$ cat src/rtl/t02_regfile_sb_if.sv
// rtl/t02_regfile_sb_if.sv - decode/writeback bus of the t02 scoreboarded register file
// Master is the pipeline side (decode + writeback), slave is the register file.
interface t02_regfile_sb_if #(
  parameter int DATA_W   = 32,
  parameter int NUM_REGS = 32,
  parameter int NUM_RD   = 2
);
  localparam int IDX_W = (NUM_REGS > 1) ? $clog2(NUM_REGS) : 1;

  logic                       en;
  logic                       wr_en;
  logic [IDX_W-1:0]           wr_idx;
  logic [DATA_W-1:0]          wr_data;
  logic                       rsv_en;
  logic [IDX_W-1:0]           rsv_idx;
  logic [NUM_RD*IDX_W-1:0]    rd_idx;
  logic [NUM_RD*DATA_W-1:0]   rd_data;
  logic [NUM_RD-1:0]          rd_pend;
  logic [IDX_W:0]             pend_cnt;

  modport master (
    output en, wr_en, wr_idx, wr_data, rsv_en, rsv_idx, rd_idx,
    input  rd_data, rd_pend, pend_cnt
  );

  modport slave (
    input  en, wr_en, wr_idx, wr_data, rsv_en, rsv_idx, rd_idx,
    output rd_data, rd_pend, pend_cnt
  );
endinterface

$ cat src/rtl/t02_regfile_sb.sv
// rtl/t02_regfile_sb.sv - parametrised register file with per-register pending bits and pending count
// Optional write-through forwarding to the read ports: define T02_RF_BYPASS_EN.
module t02_regfile_sb #(
  parameter int DATA_W   = 32,
  parameter int NUM_REGS = 32,
  parameter int NUM_RD   = 2,
  parameter int ZERO_REG = 1
) (
  input  logic              clk,
  input  logic              nRST,
  t02_regfile_sb_if.slave   bus
);
  localparam int IDX_W = (NUM_REGS > 1) ? $clog2(NUM_REGS) : 1;
  localparam logic [IDX_W:0] NUM_REGS_W = (IDX_W + 1)'(NUM_REGS);

  logic [NUM_REGS-1:0][DATA_W-1:0] regs_q, regs_d;
  logic [NUM_REGS-1:0]             pend_q, pend_d;
  logic [IDX_W:0]                  pend_cnt_q, pend_cnt_d;

  logic                            wr_ok;
  logic                            rsv_ok;
  logic                            pend_set;
  logic                            pend_clr;
  logic [IDX_W-1:0]                rd_sel;
  logic [NUM_RD*DATA_W-1:0]        rd_data_c;
  logic [NUM_RD-1:0]               rd_pend_c;

  // Index exists and is not the hardwired zero register.
  function automatic logic idx_ok(input logic [IDX_W-1:0] idx);
    return ({1'b0, idx} < NUM_REGS_W) && !((ZERO_REG != 0) && (idx == '0));
  endfunction

  always_comb begin
    wr_ok    = bus.en & bus.wr_en & idx_ok(bus.wr_idx);
    rsv_ok   = bus.en & bus.rsv_en & idx_ok(bus.rsv_idx);
    regs_d   = regs_q;
    pend_d   = pend_q;
    pend_set = 1'b0;
    pend_clr = 1'b0;

    if (wr_ok) begin
      regs_d[bus.wr_idx] = bus.wr_data;
      pend_d[bus.wr_idx] = 1'b0;
      pend_clr           = pend_q[bus.wr_idx];
    end

    // Reserve is applied after the write so a same-index pair leaves the bit set.
    if (rsv_ok) begin
      pend_d[bus.rsv_idx] = 1'b1;
      pend_set            = ~pend_q[bus.rsv_idx];
      if (wr_ok && (bus.wr_idx == bus.rsv_idx)) begin
        pend_clr = 1'b0;
      end
    end

    pend_cnt_d = pend_cnt_q + {{IDX_W{1'b0}}, pend_set} - {{IDX_W{1'b0}}, pend_clr};
  end

  always_ff @(posedge clk or negedge nRST) begin
    if (!nRST) begin
      regs_q     <= '0;
      pend_q     <= '0;
      pend_cnt_q <= '0;
    end else begin
      regs_q     <= regs_d;
      pend_q     <= pend_d;
      pend_cnt_q <= pend_cnt_d;
    end
  end

  always_comb begin
    rd_data_c = '0;
    rd_pend_c = '0;
    rd_sel    = '0;
    for (int p = 0; p < NUM_RD; p++) begin
      rd_sel = bus.rd_idx[p*IDX_W +: IDX_W];
      if (idx_ok(rd_sel)) begin
        rd_data_c[p*DATA_W +: DATA_W] = regs_q[rd_sel];
        rd_pend_c[p]                  = pend_q[rd_sel];
      end
`ifdef T02_RF_BYPASS_EN
      if (wr_ok && (bus.wr_idx == rd_sel)) begin
        rd_data_c[p*DATA_W +: DATA_W] = bus.wr_data;
        rd_pend_c[p]                  = 1'b0;
      end
`else
`endif
    end
  end

  assign bus.rd_data  = rd_data_c;
  assign bus.rd_pend  = rd_pend_c;
  assign bus.pend_cnt = pend_cnt_q;
endmodule
$ cat src/flat_wrapper.sv
// flat-port wrapper written by rule: the top's interface ports become plain ports
module t02_regfile_sb_flat 
#(
  parameter int DATA_W   = 32,
  parameter int NUM_REGS = 32,
  parameter int NUM_RD   = 2,
  parameter int ZERO_REG = 1
)
  (clk, nRST, bus_en, bus_wr_en, bus_wr_idx, bus_wr_data, bus_rsv_en, bus_rsv_idx, bus_rd_idx, bus_rd_data, bus_rd_pend, bus_pend_cnt);
  t02_regfile_sb_if #(.DATA_W(DATA_W), .NUM_REGS(NUM_REGS), .NUM_RD(NUM_RD)) bus_i ();
  input  logic clk;
  input  logic nRST;
  input wire logic [$bits(bus_i.en)-1:0] bus_en;
  input wire logic [$bits(bus_i.wr_en)-1:0] bus_wr_en;
  input wire logic [$bits(bus_i.wr_idx)-1:0] bus_wr_idx;
  input wire logic [$bits(bus_i.wr_data)-1:0] bus_wr_data;
  input wire logic [$bits(bus_i.rsv_en)-1:0] bus_rsv_en;
  input wire logic [$bits(bus_i.rsv_idx)-1:0] bus_rsv_idx;
  input wire logic [$bits(bus_i.rd_idx)-1:0] bus_rd_idx;
  output wire logic [$bits(bus_i.rd_data)-1:0] bus_rd_data;
  output wire logic [$bits(bus_i.rd_pend)-1:0] bus_rd_pend;
  output wire logic [$bits(bus_i.pend_cnt)-1:0] bus_pend_cnt;
  assign bus_i.en = bus_en;
  assign bus_i.wr_en = bus_wr_en;
  assign bus_i.wr_idx = bus_wr_idx;
  assign bus_i.wr_data = bus_wr_data;
  assign bus_i.rsv_en = bus_rsv_en;
  assign bus_i.rsv_idx = bus_rsv_idx;
  assign bus_i.rd_idx = bus_rd_idx;
  assign bus_rd_data = bus_i.rd_data;
  assign bus_rd_pend = bus_i.rd_pend;
  assign bus_pend_cnt = bus_i.pend_cnt;
  t02_regfile_sb #(.DATA_W(DATA_W), .NUM_REGS(NUM_REGS), .NUM_RD(NUM_RD), .ZERO_REG(ZERO_REG)) u_core (.clk(clk), .nRST(nRST), .bus(bus_i));
endmodule
$ cat config.mk
export PLATFORM = ihp-sg13g2
export DESIGN_NAME = t02_regfile_sb_flat
export DESIGN_NICKNAME = d
export VERILOG_FILES = /design/src/rtl/t02_regfile_sb_if.sv /design/src/rtl/t02_regfile_sb.sv /design/src/flat_wrapper.sv
export SDC_FILE = /design/constraint.sdc
export NUM_CORES = 2
export LEC_CHECK = 0
export CAP_MARGIN = 20
export CORE_MARGIN = 30
export CORE_UTILIZATION = 48
export DETAILED_ROUTE_END_ITERATION = 6
export DONT_BUFFER_PORTS = 1
export PLACE_DENSITY = 0.65
export SYNTH_ARGS = -nofsm -noshare
export SYNTH_HDL_FRONTEND = slang
export SYNTH_SLANG_ARGS = --single-unit
$ cat constraint.sdc
create_clock -name clk -period 1.69 [get_ports clk]
set_input_delay 0.0845 -clock clk [delete_from_list [all_inputs] [get_ports clk]]
set_output_delay 0.0845 -clock clk [all_outputs]
set_load 0.03 [all_outputs]
**Yosys cells after proc, flatten, opt, wreduce, memory -nomap -nowiden**

Cells that the tools add are included.

- Bits of input ports: 57
- Bits in registers: 1,062
- Logic and storage cells: 89
- Output and inout port bits: 72

- Reductions and logical operators: 9
- Mux-type cells: 29
- Bitwise logic cells: 8
- Eq/ne operators: 1
- $lt $le $gt $ge: 6
- $add $sub $neg: 2

Operator list:

| kind | count |
|---|---|
| $bwmux 1024 | 1 |
| $bmux 32 s5 | 2 |
| $mux 32 | 7 |
| $demux 32 s5 | 1 |
| $and 32x32->32 | 1 |
| $not 32->32 | 1 |
| $or 32x32->32 | 1 |
| $lt 5x6->1 const B | 4 |
| $bmux 1 s5 | 4 |
| $logic_not 5->1 | 4 |
| $mux 1 | 12 |
| $demux 1 s5 | 2 |
| $ge 5x1->1 const B | 2 |
| $add 6x1->6 | 1 |
| $sub 6x1->6 | 1 |
| $eq 5x5->1 | 1 |
| $and 1x1->1 | 4 |
| $logic_and 1x1->1 | 3 |
| $logic_not 1->1 | 2 |
| $not 1->1 | 1 |

**Logic depth before layout (Yosys ltp)**

- Depth in word-level cells: 9
- Depth in mapped cells: 12

**Worst setup path after synthesis**

No wires, ideal clock.

- Path type: input to output
- Start point: input bus_rd_idx[5]
- End point: output bus_rd_data[40]
- Required time: 1.605 ns
- Path buffers: 3
- Stages on the path: 6
- Slack: 0.292 ns
- Data arrival time: 1.314 ns
- Cell sequence: buf_2 -> buf_2 -> buf_1 -> mux4_1 -> mux4_1 -> mux2_1

- Cells in the longest elaborated chain, start to end: 3
- Elaborated cells between the ends (all ways): 4
- Classes of those cells: mux: 3; reduce/logical: 1

RTL lines:

| what | line | text |
|---|---|---|
| from (decl) | flat_wrapper.sv:19 | `input wire logic [$bits(bus_i.rd_idx)-1:0] bus_rd_idx;` |
| $bmux 32 s5 | t02_regfile_sb.sv:78 | `rd_data_c[p*DATA_W +: DATA_W] = regs_q[rd_sel];` |
| $mux 32 (implied by the code) | t02_regfile_sb.sv:78 |  |
| $mux 32 (*) | t02_regfile_sb.sv:77 | `if (idx_ok(rd_sel)) begin` |
| to (decl) | flat_wrapper.sv:20 | `output wire logic [$bits(bus_i.rd_data)-1:0] bus_rd_data;` |

Every way passes the cells marked *; elsewhere a longest branch is shown, timed or not. The select of a mux whose other input is x is not followed.

**Worst setup path after layout**

- Start point: input bus_rd_idx[5]
- End point: output bus_rd_data[41]

The elaborated chain is that of the path after synthesis.

==> metrics.txt <==
status finished with violations; failing checks fanout limit; first-pass GRT wire length between 300000 and 400000 um; post-route ant nets 0; Tap Count 0; share of cells above drive strength 1 13.1%; Root Driver buf_16; most used cell, CP buf_8; Cells after Synth around 3700; Routed Metal4 length around 6600 um; core box area around 0.21 mm2; yosys warns 1; Netlist Area Pre-Place 0.102 mm2; CTS clock-pin slew for the worst setup and hold paths around 0.020 ns; Metal2 wire length 128000 um; Hold Path Class input pin to register; Storage cell area just over 0.05 mm2; worst setup path class input pin to primary output; Avg Cell Area, Syn ~28 um2; drt total wl between 200000 and 250000 um; CP max stage delay between 0.4 and 0.5 ns; Die Span Y between 500 and 600 um; CP max stage cell buf_8; Max IR drop VDD about 11000 uV; # setup viols final 0; max-fanout violation count 4; CTS sink count approximately 1000; H-tree Lvls 5; max_slew headroom between 70 and 80%; Worst Path Arrival approximately 1.5 ns; multi-input logic area 0.0466 mm2; CTS tree built; worst-skew pair later-pin latency between 0.4 and 0.5 ns; row cnt ~120; worst hold margin around 0.09 ns; initial antenna violation count 4; total CTS buffers approximately 180; post-synth top area share 49.6%; Synthesized Nets between 3000 and 4000; final worst slack 0.0809 ns; Tightest Pin Transition roughly 0.57 ns; Worst Path Max Fanout 100; most common cell after layout, fill and taps aside mux2_1; DP Worst Slack -0.494 ns; Layout Cells excl Fill 4084; Worst EP required around 1.6 ns; library cells used by synthesis 32; Tcrit/Tclk final between 90 and 100%; largest net degree at the start of global routing 266; Initial Util 48.3%; DIE AREA around 0.27 mm2; number of synthesized register bits approximately 1000; clk buf depth 4; post-synthesis sequential area ratio about half; routed via count between 30000 and 40000; drt drc 0; Nets ~4100; Via density 8.64; Detailed Place HPWL roughly 150000 um; GR Overflow Total 0; Synth area leaders dfrbpq_1 50%, mux4_1 22%, mux2_1 21%; Cell Area, Placed 0.103 mm2; PD cells about 620 mW/mm2; DIE WIDTH 520 um; I/O pins 129; final RePlAce weighted congestion 0.478; DRT Pass-1 Iters 5; RSZ-0062 raised after global routing true; placed cells about 3700; fin crit period between 1.5 and 2 ns; PortBufs 0; final max-slew violation count 0; GRT Total Usage about 11%; endpoints failing hold 0; Synth-to-Final Area Change 12.7%; leading cell types in the layout, fill and taps excluded 1130 x mux2_1, 1029 x dfrbpq_1, 580 x mux4_1; nature of the critical path startpoint input pin; wire per inst around 60 um; Filler cells between 9000 and 10000; achievable frequency about 620 MHz; Worst setup EP type primary output; Max-Cap Viols 0; clock skew ~0.0039 ns; Initial DRC Count 2268; crit path cell chain buf_8 -> mux2_1 -> a221oi_1 -> a21oi_1 -> mux4_1 -> buf_8; largest area contributor in the netlist dfrbpq_1; DR WL Metal3 approximately 110000 um; vias in the first global route roughly 37000; # diodes 0; Leak Pwr 6990 nW; Final Cell Area 0.115 mm2
==> kinds of logic after synthesis <==
group                     count (synthesis)  synth area share [%]
xor gates and xnor gates                 11                 0.157
AOI/OAI and AO/OA                       189                  1.84
buffers and inverters                   566                  4.61
and+or+nand+nor                         154                  1.27
muxes                                  1741                  42.5
DFF                                    1029                  49.6
==> area by class of cell <==
| cell class | instances | share of cell area (%) |
|---|---|---|
| Clock buffer | 180 | 7.11 |
| Sequential cell | 1029 | 44.0 |
| Inverter | 61 | 0.304 |
| Multi-Input combinational cell | 2095 | 40.7 |
| Timing Repair Buffer | 719 | 7.83 |
==> critical path: cells and delay by family <==
family | cells | cell delay [ns]
AO/OA/AOI/OAI | 2 | 0.27
buffers and inverters | 2 | 0.54
multiplexers | 2 | 0.58
==> timing repair <==
item / CTS / global route
hold endpoints to repair: 1032 / 0
pin swaps: 46 / 18
setup buffers: 11 / 9
endpoints found under the setup margin: 66 / 71
gates resized for setup: 77 / 33
gates cloned: 0 / 2
hold buffers: 49 / 0
==> per-layer routing <==
layer   vias up  part of all wire (%)  track usage, %
Metal4       25                   2.7           0.124
Metal1    16300                     -               -
Metal3      912                    45            18.0
Metal5        -                  0.11               0
Metal2    18000                    52            26.7
==> where the power goes <==
part           switching [mW]  total, mW  internal, mW
sequential               1.86       39.2          37.4
combinational            2.94       8.34          5.39
clock                    7.77       23.2          15.5
==> synth_stat cells <==
cell type and instances:
or3_1 3, nand4_1 9, nor4_2 1, inv_2 1
a221oi_1 6, nor2b_2 1, mux4_1 580, xor2_1 5
xnor2_1 6, nand2_2 1, nand2_1 45, and2_1 4
dfrbpq_1 1029, buf_1 238, buf_16 2, nor3_1 5
o21ai_1 90, buf_8 6, and3_1 1, nor2b_1 11
mux2_1 1161, a21o_1 1, nand3_1 11, buf_2 252
nand3b_1 3, nor2_1 48, a21oi_1 23, inv_1 60
nand2b_1 6, buf_4 7, or2_1 5, a22oi_1 69
==> through the flow <==
stage	util (%)	TNS, ns	power, mW
after floorplan	-	0	44.9
after global placement	49.2	-20.48	47.0
after detailed placement	49.2	-24.98	47.3
after CTS	53.7	-16.20	70.7
after global routing	54.5	-37.37	72.7
final	54.5	0	70.8
==> state kept, by name, indices dropped and copies added (netlist names) <==
register,flops
u_core.bus.pend_cnt,6
u_core.pend_q,31
u_core.regs_q,992
==> path summary, 6_finish.rpt <==
| kind | endpoint | slack (ns) | cells after the start | from |
|---|---|---|---|---|
| max | bus_rd_data[41] | 0.08 | 6 | bus_rd_idx[5] |
| min | u_core.bus.pend_cnt[2] | 0.09 | 6 | bus_wr_idx[3] |
| max reg2reg | u_core.bus.pend_cnt[4] | 0.14 | 9 | u_core.pend_q[12] |
| min reg2reg | u_core.regs_q[894] | 0.33 | 1 | u_core.regs_q[894] |
| max in group asynchronous | u_core.regs_q[1002] | 0.60 | 6 | nRST |
| min in group asynchronous | u_core.regs_q[592] | 0.39 | 3 | nRST |
No activity file was read; power rests on OpenSTA's default activity.
